[config.mk]
export PLATFORM = asap7
export DESIGN_NAME = instr_sequencer
export DESIGN_NICKNAME = d
export VERILOG_FILES = /design/src/rtl/instr_sequencer_pkg.sv /design/src/rtl/instr_sequencer_onehot.sv /design/src/rtl/instr_sequencer.sv
export SDC_FILE = /design/constraint.sdc
export NUM_CORES = 1
export LEC_CHECK = 0
export ABC_AREA = 0
export BUFFER_PORTS_ARGS = -buffer_cell BUFx2_ASAP7_75t_R
export CAP_MARGIN = 20
export CORE_ASPECT_RATIO = 0.75
export CORE_UTILIZATION = 40
export CORNER = WC
export DETAILED_ROUTE_END_ITERATION = 10
export GPL_ROUTABILITY_DRIVEN = 0
export PLACE_DENSITY = 0.6
export REMOVE_ABC_BUFFERS = 1
export SYNTH_ARGS = -nofsm -noshare
export SYNTH_HDL_FRONTEND = slang
export SYNTH_HIERARCHICAL = 1
export SYNTH_MINIMUM_KEEP_SIZE = 0
export SYNTH_SLANG_ARGS = --single-unit
export TNS_END_PERCENT = 30
[constraint.sdc]
# times in ps, capacitances in fF
create_clock -name clk -period 480 [get_ports clk]
set_input_delay 48 -clock clk [delete_from_list [all_inputs] [get_ports clk]]
set_output_delay 48 -clock clk [all_outputs]
set_load 1 [all_outputs]
[src/rtl/instr_sequencer_pkg.sv]
`default_nettype none
// ============================================================================
// Module      : instr_sequencer_pkg
// Description : Shared types and constants for the instruction sequencer.
// Revision    : 1.0 - initial release
// ============================================================================
package instr_sequencer_pkg;

  localparam int OP_W     = 4;
  localparam int ONEHOT_W = 12;
  localparam int INSTR_W  = 16;

  typedef enum logic [2:0] {
    S_IDLE   = 3'd0,
    S_FETCH  = 3'd1,
    S_DECODE = 3'd2,
    S_EXEC   = 3'd3,
    S_WAIT   = 3'd4,
    S_HALT   = 3'd5
  } state_t;

  // Opcodes 1..12 are legal; 12 doubles as the halt instruction.
  localparam logic [OP_W-1:0] OPC_FIRST = 4'd1;
  localparam logic [OP_W-1:0] OPC_LAST  = 4'd12;
  localparam logic [OP_W-1:0] OPC_HALT  = 4'd12;

  function automatic logic opcode_is_legal(input logic [OP_W-1:0] op);
    return (op >= OPC_FIRST) && (op <= OPC_LAST);
  endfunction

endpackage
`default_nettype wire

[src/rtl/instr_sequencer_onehot.sv]
`default_nettype none
// ============================================================================
// Module      : opcode_onehot
// Description : Combinational 4-to-12 opcode one-hot map with legality flag.
// Revision    : 1.0 - initial release
// ============================================================================
module opcode_onehot
  import instr_sequencer_pkg::*;
(
  input  logic [OP_W-1:0]     i_opcode,
  output logic [ONEHOT_W-1:0] o_onehot,
  output logic                o_legal
);

  always_comb begin
    o_legal  = opcode_is_legal(i_opcode);
    o_onehot = '0;
    if (o_legal) begin
      o_onehot = ONEHOT_W'(1) << (i_opcode - OPC_FIRST);
    end
  end

endmodule
`default_nettype wire

[src/rtl/instr_sequencer.sv]
`default_nettype none
// ============================================================================
// Module      : instr_sequencer
// Description : Fetch/decode/execute control sequencer owning the program counter.
// Revision    : 1.0 - initial release
// ============================================================================
module instr_sequencer
  import instr_sequencer_pkg::*;
#(
  parameter int                  PC_W       = 8,
  parameter logic [ONEHOT_W-1:0] MULTI_MASK = 12'b000010000000,
  parameter logic [OP_W-1:0]     HALT_OP    = OPC_HALT
) (
  input  logic                clk,
  input  logic                rst_n,
  input  logic                start,
  output logic                instr_req,
  input  logic                instr_valid,
  input  logic [INSTR_W-1:0]  instr,
  output logic [PC_W-1:0]     pc,
  output logic                en_op,
  output logic                en_out,
  output logic [ONEHOT_W-1:0] op_onehot,
  output logic [ONEHOT_W-1:0] operand,
  output logic                exec_en,
  input  logic                exec_done,
  output logic                illegal,
  output logic                busy,
  output logic                halted
);

  state_t                r_state;
  logic [INSTR_W-1:0]    r_ir;
  logic [PC_W-1:0]       r_pc;
  logic [ONEHOT_W-1:0]   r_op_onehot;
  logic [ONEHOT_W-1:0]   r_operand;
  logic                  r_instr_req;
  logic                  r_en_op;
  logic                  r_en_out;
  logic                  r_exec_en;
  logic                  r_illegal;
  logic                  r_busy;
  logic                  r_halted;

  logic [ONEHOT_W-1:0]   w_dec_onehot;
  logic                  w_dec_legal;
  logic [OP_W-1:0]       w_opcode;

  assign w_opcode = r_ir[INSTR_W-1 -: OP_W];

  opcode_onehot u_decode (
    .i_opcode (w_opcode),
    .o_onehot (w_dec_onehot),
    .o_legal  (w_dec_legal)
  );

  // Outputs are registered against the next state, so each is a clean Moore
  // view of the state actually entered on this edge.
  always_ff @(posedge clk) begin
    if (!rst_n) begin
      r_state     <= S_IDLE;
      r_ir        <= '0;
      r_pc        <= '0;
      r_op_onehot <= '0;
      r_operand   <= '0;
      r_instr_req <= 1'b0;
      r_en_op     <= 1'b0;
      r_en_out    <= 1'b0;
      r_exec_en   <= 1'b0;
      r_illegal   <= 1'b0;
      r_busy      <= 1'b0;
      r_halted    <= 1'b0;
    end else begin
      r_en_op   <= 1'b0;
      r_en_out  <= 1'b0;
      r_exec_en <= 1'b0;
      case (r_state)
        S_IDLE: begin
          if (start) begin
            r_state     <= S_FETCH;
            r_instr_req <= 1'b1;
            r_busy      <= 1'b1;
          end
        end
        S_FETCH: begin
          if (instr_valid) begin
            r_ir        <= instr;
            r_pc        <= r_pc + PC_W'(1);
            r_state     <= S_DECODE;
            r_instr_req <= 1'b0;
            r_en_op     <= 1'b1;
          end
        end
        S_DECODE: begin
          if (w_dec_legal) begin
            r_op_onehot <= w_dec_onehot;
            r_operand   <= r_ir[ONEHOT_W-1:0];
            r_state     <= S_EXEC;
            r_en_out    <= 1'b1;
            r_exec_en   <= 1'b1;
          end else begin
            r_illegal   <= 1'b1;
            r_op_onehot <= '0;
            r_state     <= S_FETCH;
            r_instr_req <= 1'b1;
          end
        end
        S_EXEC: begin
          if (w_opcode == HALT_OP) begin
            r_state  <= S_HALT;
            r_busy   <= 1'b0;
            r_halted <= 1'b1;
          end else if (|(MULTI_MASK & r_op_onehot)) begin
            r_state <= S_WAIT;
          end else begin
            r_state     <= S_FETCH;
            r_instr_req <= 1'b1;
          end
        end
        S_WAIT: begin
          if (exec_done) begin
            r_state     <= S_FETCH;
            r_instr_req <= 1'b1;
          end
        end
        S_HALT: begin
          r_state <= S_HALT;
        end
        default: begin
          r_state     <= S_IDLE;
          r_instr_req <= 1'b0;
          r_busy      <= 1'b0;
          r_halted    <= 1'b0;
        end
      endcase
    end
  end

  assign instr_req = r_instr_req;
  assign pc        = r_pc;
  assign en_op     = r_en_op;
  assign en_out    = r_en_out;
  assign exec_en   = r_exec_en;
  assign op_onehot = r_op_onehot;
  assign operand   = r_operand;
  assign illegal   = r_illegal;
  assign busy      = r_busy;
  assign halted    = r_halted;

endmodule
`default_nettype wire
==> reports/qor.yml, run 1 <==
status: "finished, final reports clean"
hold_depth: 2
dp.cells: 384
min_path_type: "in2reg"
dpl_cell_area_um2: 41.26
final_cells: 409
postSynthCellCount: 321
rsz0062_at_grt: "false"
multiInputGateArea_um2: 15.63
synth_area_leaders: "DFFHQNx1 41%, OA211x2 9.9%, BUFx2 8.4%"
rr_startpoint: "r_ir[13]"
finalSetupTns_ps: 0
wl_per_cell_um: 1.570
worstMarginPinSlew_ps: 140.9
worstHoldStart: "instr[4]"
skew_ps: 5.635
syn_area_um2: 40.11
hpwl_um: 456
io_pins: 60
cp-start-kind: "flop"
area_growth_pct: 9.159
maxSlewHeadroom: 0.5596
io_buffers: 59
via_per_inst: 6.081
synth-main-ff-cell: "DFFHQNx1"
path_class: "reg2reg"
drcViolationCount: 0
seqCellArea_um2: 16.62
fp.dieW_um: 13.56
avgSynthCellArea_um2: 0.1250
cts_setup_buffers: 0
fp.dieH_um: 10.67
drt-total-wl_um: 642
yosysMostFrequentCell: "DFFHQNx1"
cap_violations: 0
grt_pass1_wl_um: 1030
fill_cells: 508
initial_utilization: 0.4166
rows: 31
cts_tree: "done"
synthTopCellsByCount: "57 x DFFHQNx1, 47 x INVx1, 46 x BUFx2, 34 x OA211x2, 33 x NAND2x1"
clock_path_buffers: 2
synth_top_area_share: 0.4144
critPathArrivalTime_ps: 510
finalCritPeriodShare: 0.8904
grt_use_total: 0.05626
ant_nets: 0
clock-root-buffer: "BUFx4"
finalSetupViolations: 0
cp-startpoint: "r_ir[13]"
fin_area_um2: 43.78
antenna_cells: 0
max_freq_mhz: 2340
die-area_um2: 144.7
worstRegToRegCells: 6
p_leak_nw: 579.8
cts.repair.resized: 0
htreeDepth: 3
final_max_slew_viol_count: 0
async_flop_share: 0
vias: 2487
finalPower_mw: 0.3155
cts.clk_slew.worst_paths_ps: 32
min_period_ps: 427.4
seq_area_frac_synth: 0.4144
yosys_warnings: 33
cts.sinks: 57
irDropWorstVdd_uv: 1796
hold_buffers: 1
worstPathMaxFanout: 38
drtIter0Drc: 62
worst_setup_path_end_kind: "flop"
fin_nets: 363
cp.required_ps: 562
overflow: 0
ys_seq_elements: 57
drtPass1Iterations: 3
power.density_mw_per_mm2: 7206
grt_pass1_vias: 2334
hold_violations: 0
grt_start_max_net_pins: 39
cts-buffers-inserted: 9
synth_area_leader_cell: "DFFHQNx1"
clk_latency_ps: 88
coreArea_um2: 96.27
ys_types: 31
drive_gt1_frac: 0.4496
power breakdown:
part	internal [mW]	switching, mW
clock network	0.0511	0.0420
logic	0.0393	0.0412
registers	0.132	0.00926
final cells by class:
type / count / share of cell area
well taps: 62 / 0.04129
clock buffers: 13 / 0.03696
flip-flops and latches: 57 / 0.3796
multi-input cells: 147 / 0.3570
inverters: 52 / 0.05361
clock inverters: 3 / 0.005661
repair buffers: 75 / 0.1259
path summary, 6_finish.rpt:
path / end / slack (ps)
min: r_ir[4] / 5
max: operand[5] / 53
max reg2reg: operand[5] / 53
min reg2reg: op_onehot[10] / 95
sequential cells by signal (all words and copies together), names as in the netlist:
name       cells
busy           1
en_op          1
exec_en        1
halted         1
illegal        1
instr_req      1
op_onehot     12
operand       12
pc             8
r_ir          16
r_state        3
cell families after synthesis:
family                    synth area share
xor gates and xnor gates           0.01636
buffers and inverters               0.1959
AOI/OAI and AO/OA                   0.1814
DFF                                 0.4144
and+or+nand+nor                     0.1919
stage by stage:
| stage | worst slack [ps] | hold WS [ps] | utilization |
|---|---|---|---|
| finish | 52.61 | 5.337 | 0.4548 |
| global route | 35.03 | 0.2224 | 0.4548 |
| CTS | 56.43 | 2.834 | 0.4487 |
| detailed placement | 59.93 | 83.74 | 0.4286 |
| global placement | 64.79 | 83.42 | 0.4286 |
| floorplan | -33.29 | 50.86 | - |
metal layers:
metal	share of wire	vias up	track usage	wire, um
M4	0.092	40	0.03626	59
M3	0.42	114	0.09443	269
M6	0	0	0	0
M5	0.040	0	0.02167	26
M1	-	1054	-	-
M7	0	-	0	0
M2	0.45	1279	0.1268	286
placed cells by master (no fill, tap or decap), types with 4 or more instances in the layout:
cell type,netlist,layout
INVx1,47,47
AO21x1,5,5
AND4x1,7,7
DFFHQNx1,57,57
BUFx2,46,76
NAND2x1,33,33
AND2x2,8,8
BUFx4,0,9
OAI21x1,4,4
INVx2,5,5
AO32x1,12,12
NOR2x1,4,4
AND3x1,13,13
OA211x2,34,34
critical path, stage by stage (launching register included):
cell and delay [ps]:
DFFHQNx1 92, INVx1 57, OA211x2 71, AOI21x1 25, AND3x4 89, NAND2x1 22, OA211x2 57
Note: power is estimated with default switching activity, not from simulation.
==> run 2: changes to the inputs <==
CORE_ASPECT_RATIO = 0.5   (was 0.75)
==> run 2 against run 1 <==
Sequential power barely moved. Count of clock-buffer cells in the layout fell by 1. Register-to-register slack barely moved. Maximum frequency rose by 0.23%. Worst hold slack improved by 2.6 ps. Clock power fell by 26%. Power fell by 7.6%. Final cell count fell by 4.2%. Non-clock buffer count fell by 2. Critical endpoint is now operand[8].
==> reports/qor.yml, run 2 (synthesized netlist as in run 1, its figures left out) <==
status: "finished, final reports clean"
vias: 2538  # +2.1%
fin_nets: 361  # -0.55%
cts.repair.resized: 0  # unchanged
drtPass1Iterations: 3  # unchanged
initial_utilization: 0.4216  # +0.004979
via_per_inst: 6.474  # +6.5%
hold-worst-slack_ps: 7.976  # +2.638 ps
hold_depth: 2  # unchanged
die-area_um2: 146.8  # +1.4%
grt_pass1_wl_um: 1085  # +5.3%
worstRegToRegCells: 6  # unchanged
pwr-share-clk: 0.235  # -0.060
grt_pass1_vias: 2407  # +3.1%
layout_common_cells: "74 x BUFx2, 57 x DFFHQNx1, 47 x INVx1, 34 x OA211x2, 33 x NAND2x1"
worst_setup_path_end_kind: "flop"
hold_violations: 0  # unchanged
drt-total-wl_um: 655  # +2.0%
hpwl_um: 463.1  # +1.6%
htreeDepth: 3  # unchanged
rr_startpoint: "r_ir[12]"
fp.dieH_um: 9.081  # -15%
cp-start-kind: "flop"
skew_ps: 5.865  # +0.2295 ps
rsz0062_at_grt: "false"
cts.sinks: 57  # unchanged
r2r-end: "operand[8]"
finalSetupTns_ps: 0  # unchanged
clock-root-buffer: "BUFx4"
grt_use_total: 0.05860  # +0.002340
min_path_type: "in2reg"
worstMarginPinSlew_ps: 200.7  # +59.74 ps
hold_end: "r_ir[2]"
r2r_slack_ps: 54  # about the same
wl_per_cell_um: 1.671  # +6.4%
path_class: "reg2reg"
rows: 25  # -19%
io_buffers: 59  # unchanged
seq_power_share: 0.485  # +0.037
drcViolationCount: 0  # unchanged
dp.cells: 372  # -3.1%
power.density_mw_per_mm2: 6833  # -5.2%
maxSlewHeadroom: 0.3729  # -0.1867
cp.required_ps: 562  # about the same
p_leak_nw: 566.8  # -2.2%
final_cells: 392  # -4.2%
clk_latency_ps: 88  # about the same
fp.dieW_um: 16.16  # +19%
critPathArrivalTime_ps: 508  # -2 ps
cts.clk_slew.worst_paths_ps: 29  # -4 ps
max_freq_mhz: 2345  # +0.23%
finalCritPeriodShare: 0.8884  # -0.002023
largest_register_ff_count: 16  # unchanged
grt_start_max_net_pins: 45  # +15%
area_growth_pct: 6.397
ant_nets: 0  # unchanged
p_comb_frac: 0.279  # +0.022
irDropWorstVdd_uv: 1521  # -15%
worstPathMaxFanout: 38  # unchanged
coreArea_um2: 95.13  # -1.2%
swShare: 0.3006  # +0.007617
cts-buffers-inserted: 9  # unchanged
finalPower_mw: 0.2916  # -7.6%
utilization: 0.4486  # -0.006211
io_pins: 60  # unchanged
worstHoldStart: "instr[2]"
final_max_slew_viol_count: 0  # unchanged
drtIter0Drc: 80  # +29%
finalSetupViolations: 0  # unchanged
clock_path_buffers: 2  # unchanged
mostFrequentLayoutCell: "BUFx2"
drive_gt1_frac: 0.4415  # -0.008047
antenna_cells: 0  # unchanged
cap_violations: 0  # unchanged
cp-startpoint: "r_ir[12]"
cts_tree: "done"
regMostFlops: "r_ir"
overflow: 0  # unchanged
intPower_mw: 0.2034  # -8.6%
min_period_ps: 426.4  # -0.9709 ps
switchingPower_mw: 0.08766  # -5.2%
run 2: cell count changes in the layout (fill, tap and decap cells not counted), sizes merged:
| cell | change |
|---|---|
| BUF | -3 |
| INV | -2 |
run 2: worst max-delay path, cell delays in order, from the launching register on:
cell	delay, ps
DFFHQNx1	92
INVx1	57
OA211x2	65
AOI21x1	26
AND3x4	90
NAND2x1	23
OA211x2	58
run 2: worst max path at each step:
stage,slack (ps),depth (start not counted),end
6_report,54,6,operand[8]
5_1_grt,37,6,operand[11]
4_1_cts,56,6,operand[8]
3_5_place_dp,60,6,operand[8]
3_3_place_gp,72,5,operand[8]
2_1_floorplan,-33,4,pc[1]
run 2: what timing repair did:
item,4_1_cts,5_1_grt
endpoints found under the hold margin,1,6
setup buffers,0,0
hold buffers,1,6
run 2: area by class of cell:
type                       instances  area (um2)
clock inverter                     1     0.07290
multi-input combinational        147       15.63
sequential                        57       16.62
tap                               50       1.458
fill                             470       52.46
clock buffer                      12       1.137
inverter                          52       2.347
timing repair buffer              73       5.409
run 2: power by group through the flow:
stage / sequential, mW / combinational, mW / clock, mW
finish: 0.142 / 0.0814 / 0.0686
global route: 0.142 / 0.0865 / 0.0738
CTS: 0.142 / 0.0811 / 0.0695
detailed placement: 0.146 / 0.0805 / 0
global placement: 0.146 / 0.0798 / 0
floorplan: 0.147 / 0.0623 / 0
run 2: through the flow:
stage | worst slack (ps) | instance area [um2]
after floorplan | -33.29 | 34.60
after global placement | 71.63 | 40.96
after detailed placement | 59.68 | 40.96
after CTS | 55.70 | 42.24
after global routing | 36.57 | 42.68
final | 53.58 | 42.68
run 2: routing by layer:
layer / share of wire / vias to the layer above / wire length [um] / global-route usage
M1: - / 1047 / - / -
M7: 0 / - / 0 / 0
M3: 0.47 / 132 / 309 / 0.1081
M4: 0.084 / 47 / 55 / 0.03118
M6: 0 / 0 / 0 / 0
M5: 0.053 / 0 / 35 / 0.02655
M2: 0.39 / 1312 / 254 / 0.1215
==> run 3: changes to the inputs <==
SYNTH_HIERARCHICAL = unset   (was 1)
SYNTH_MINIMUM_KEEP_SIZE = unset   (was 0)
==> run 3 against run 2 <==
Die area decreased by 1.2%. Worst setup slack got worse by 7.5 ps. Clock skew fell by 1.1 ps. Core utilization is 2.0 points higher. Via count rose by 5.8%. Power rose by 44%. Worst hold slack gained 29 ps. Critical path type unchanged.
==> reports/qor.yml, run 3 <==
status: "finished, final reports clean"
drcViolationCount: 0  # unchanged
fill_cells: 512  # +8.9%
synth_top_area_share: 0.4207  # +0.006269
cts_tree: "done"
clk_latency_ps: 87  # about the same
drtPass1Iterations: 3  # unchanged
path_class: "reg2reg"
drt-total-wl_um: 713  # +8.9%
dp.cells: 394  # +5.9%
worstMarginPinSlew_ps: 157.2  # -43.51 ps
cts.clk_slew.worst_paths_ps: 30  # about the same
cp.required_ps: 547  # -14 ps
ant_nets: 0  # unchanged
rsz0062_at_grt: "false"
fp.dieW_um: 16.06  # -0.66%
final_cells: 410  # +4.6%
fin_nets: 376  # +4.2%
clock_path_buffers: 2  # unchanged
area_growth_pct: 11.88
regMostFlops: "r_ir"
cts_setup_buffers: 0  # unchanged
ys_seq_elements: 57  # unchanged
grt_use_total: 0.06261  # +0.004006
synth-main-ff-cell: "DFFHQNx1"
yosys_warnings: 1  # -97%
antenna_cells: 0  # unchanged
avgSynthCellArea_um2: 0.1205  # -3.6%
finalPower_mw: 0.4197  # +44%
p_leak_nw: 615.8  # +8.7%
initial_utilization: 0.4185  # -0.003079
synth_area_leaders: "DFFHQNx1 42%, OA211x2 9.7%, BUFx2 6.6%"
cts.sinks: 57  # unchanged
cap_violations: 0  # unchanged
skew_ps: 4.741  # -1.124 ps
yosysMostFrequentCell: "INVx1"
io_pins: 60  # unchanged
cts-buffers-inserted: 9  # unchanged
power.density_mw_per_mm2: 9495  # +39%
postSynthCellCount: 328  # +2.2%
final_max_slew_viol_count: 0  # unchanged
async_flop_share: 0  # unchanged
grt_pass1_vias: 2608  # +8.4%
max_freq_mhz: 2305  # -1.7%
min_period_ps: 433.9  # +7.514 ps
htreeDepth: 3  # unchanged
coreArea_um2: 94.41  # -0.77%
fp.dieH_um: 9.028  # -0.58%
cp-start-kind: "flop"
drtIter0Drc: 30  # -63%
overflow: 0  # unchanged
rows: 25  # unchanged
die-area_um2: 144.9  # -1.2%
io_buffers: 59  # unchanged
grt_pass1_wl_um: 1144  # +5.4%
min_path_type: "in2reg"
grt_start_max_net_pins: 51  # +13%
synth_area_leader_cell: "DFFHQNx1"
ys_types: 29  # -6.5%
vias: 2684  # +5.8%
mostFrequentLayoutCell: "BUFx2"
layout_common_cells: "68 x BUFx2, 60 x INVx1, 57 x DFFHQNx1, 33 x OA211x2, 20 x AO21x1"
irDropWorstVdd_uv: 2592  # +70%
maxSlewHeadroom: 0.5088  # +0.1360
hpwl_um: 519.2  # +12%
critPathArrivalTime_ps: 501  # -7 ps
largest_register_ff_count: 16  # unchanged
clock-root-buffer: "BUFx4"
worstPathMaxFanout: 13  # -66%
finalCritPeriodShare: 0.9040  # +0.01565
syn_area_um2: 39.51  # -1.5%
r2r_slack_ps: 46  # -8 ps
cts.repair.resized: 0  # unchanged
drive_gt1_frac: 0.4611  # +0.01959
hold_buffers: 0  # -1
synthTopCellsByCount: "60 x INVx1, 57 x DFFHQNx1, 36 x BUFx2, 33 x OA211x2, 20 x AO21x1"
wl_per_cell_um: 1.739  # +4.1%
seq_area_frac_synth: 0.4207  # +0.006269
finalSetupViolations: 0  # unchanged
via_per_inst: 6.546  # +1.1%
hold_violations: 0  # unchanged
worst_setup_path_end_kind: "flop"
[run 3: cell count changes after synthesis, sizes merged, moves of 10 or more]
cell	before	now
BUF	65	53
AO32	12	0
OR2	3	19
NAND2	34	13
AO21	5	20
INV	52	62
[run 3: final cells by class]
type	instances	area (um2)	share of cell area
clock inverters	1	0.07290	0.001649
well taps	50	1.458	0.03298
multi-input cells	156	15.97	0.3611
repair buffers	69	5.045	0.1141
inverters	62	2.756	0.06234
flip-flops and latches	57	16.62	0.3760
clock buffers	15	2.289	0.05178
[run 3: power breakdown]
part | switching (mW) | internal [mW] | total (mW)
logic | 0.0716 | 0.0683 | 0.140
registers | 0.0162 | 0.149 | 0.165
clock network | 0.0411 | 0.0734 | 0.115
total | 0.129 | 0.290 | 0.420
[run 3: metrics by stage]
stage / instance area (um2) / hold slack (ps) / setup slack (ps) / TNS, ps / utilization
3_3_place_gp: 41.84 / 87.23 / 54.78 / 0 / 0.4432
5_1_grt: 44.21 / 31.86 / 31.63 / 0 / 0.4683
2_1_floorplan: 35.34 / 50.86 / -22.16 / -22.40 / -
4_1_cts: 44.21 / 34.32 / 50.50 / 0 / 0.4683
3_5_place_dp: 41.84 / 90.95 / 51.02 / 0 / 0.4432
6_report: 44.21 / 37.00 / 46.07 / 0 / 0.4683
[run 3: cell families (layout without fill, tap and decap cells)]
family / count (synthesis) / count (layout) / synth area share
xor gates and xnor gates: 3 / 3 / 0.01255
and+or+nand+nor: 82 / 82 / 0.1948
buffers and inverters: 115 / 147 / 0.1753
DFF: 57 / 57 / 0.4207
AOI/OAI and AO/OA: 71 / 71 / 0.1967
[run 3: final timing paths]
path	start	endpoint	cells past startpoint
worst min-delay path	exec_done	r_state[1]	4
worst max register to register	r_state[1]	operand[11]	5
worst min register to register	halted	halted	1
worst max-delay path	r_state[1]	operand[11]	5
[run 3: critical path, stage by stage (launching register included)]
cell and delay, ps:
DFFHQNx1 114, INVx2 36, AND3x1 97, BUFx2 83, AO21x1 38, OA211x2 39
[run 3: metal layers]
| metal | track usage | routed length [um] |
|---|---|---|
| M7 | 0 | 0 |
| M6 | 0 | 0 |
| M5 | 0.03323 | 52 |
| M4 | 0.02872 | 51 |
| M3 | 0.1164 | 320 |
| M2 | 0.1290 | 288 |
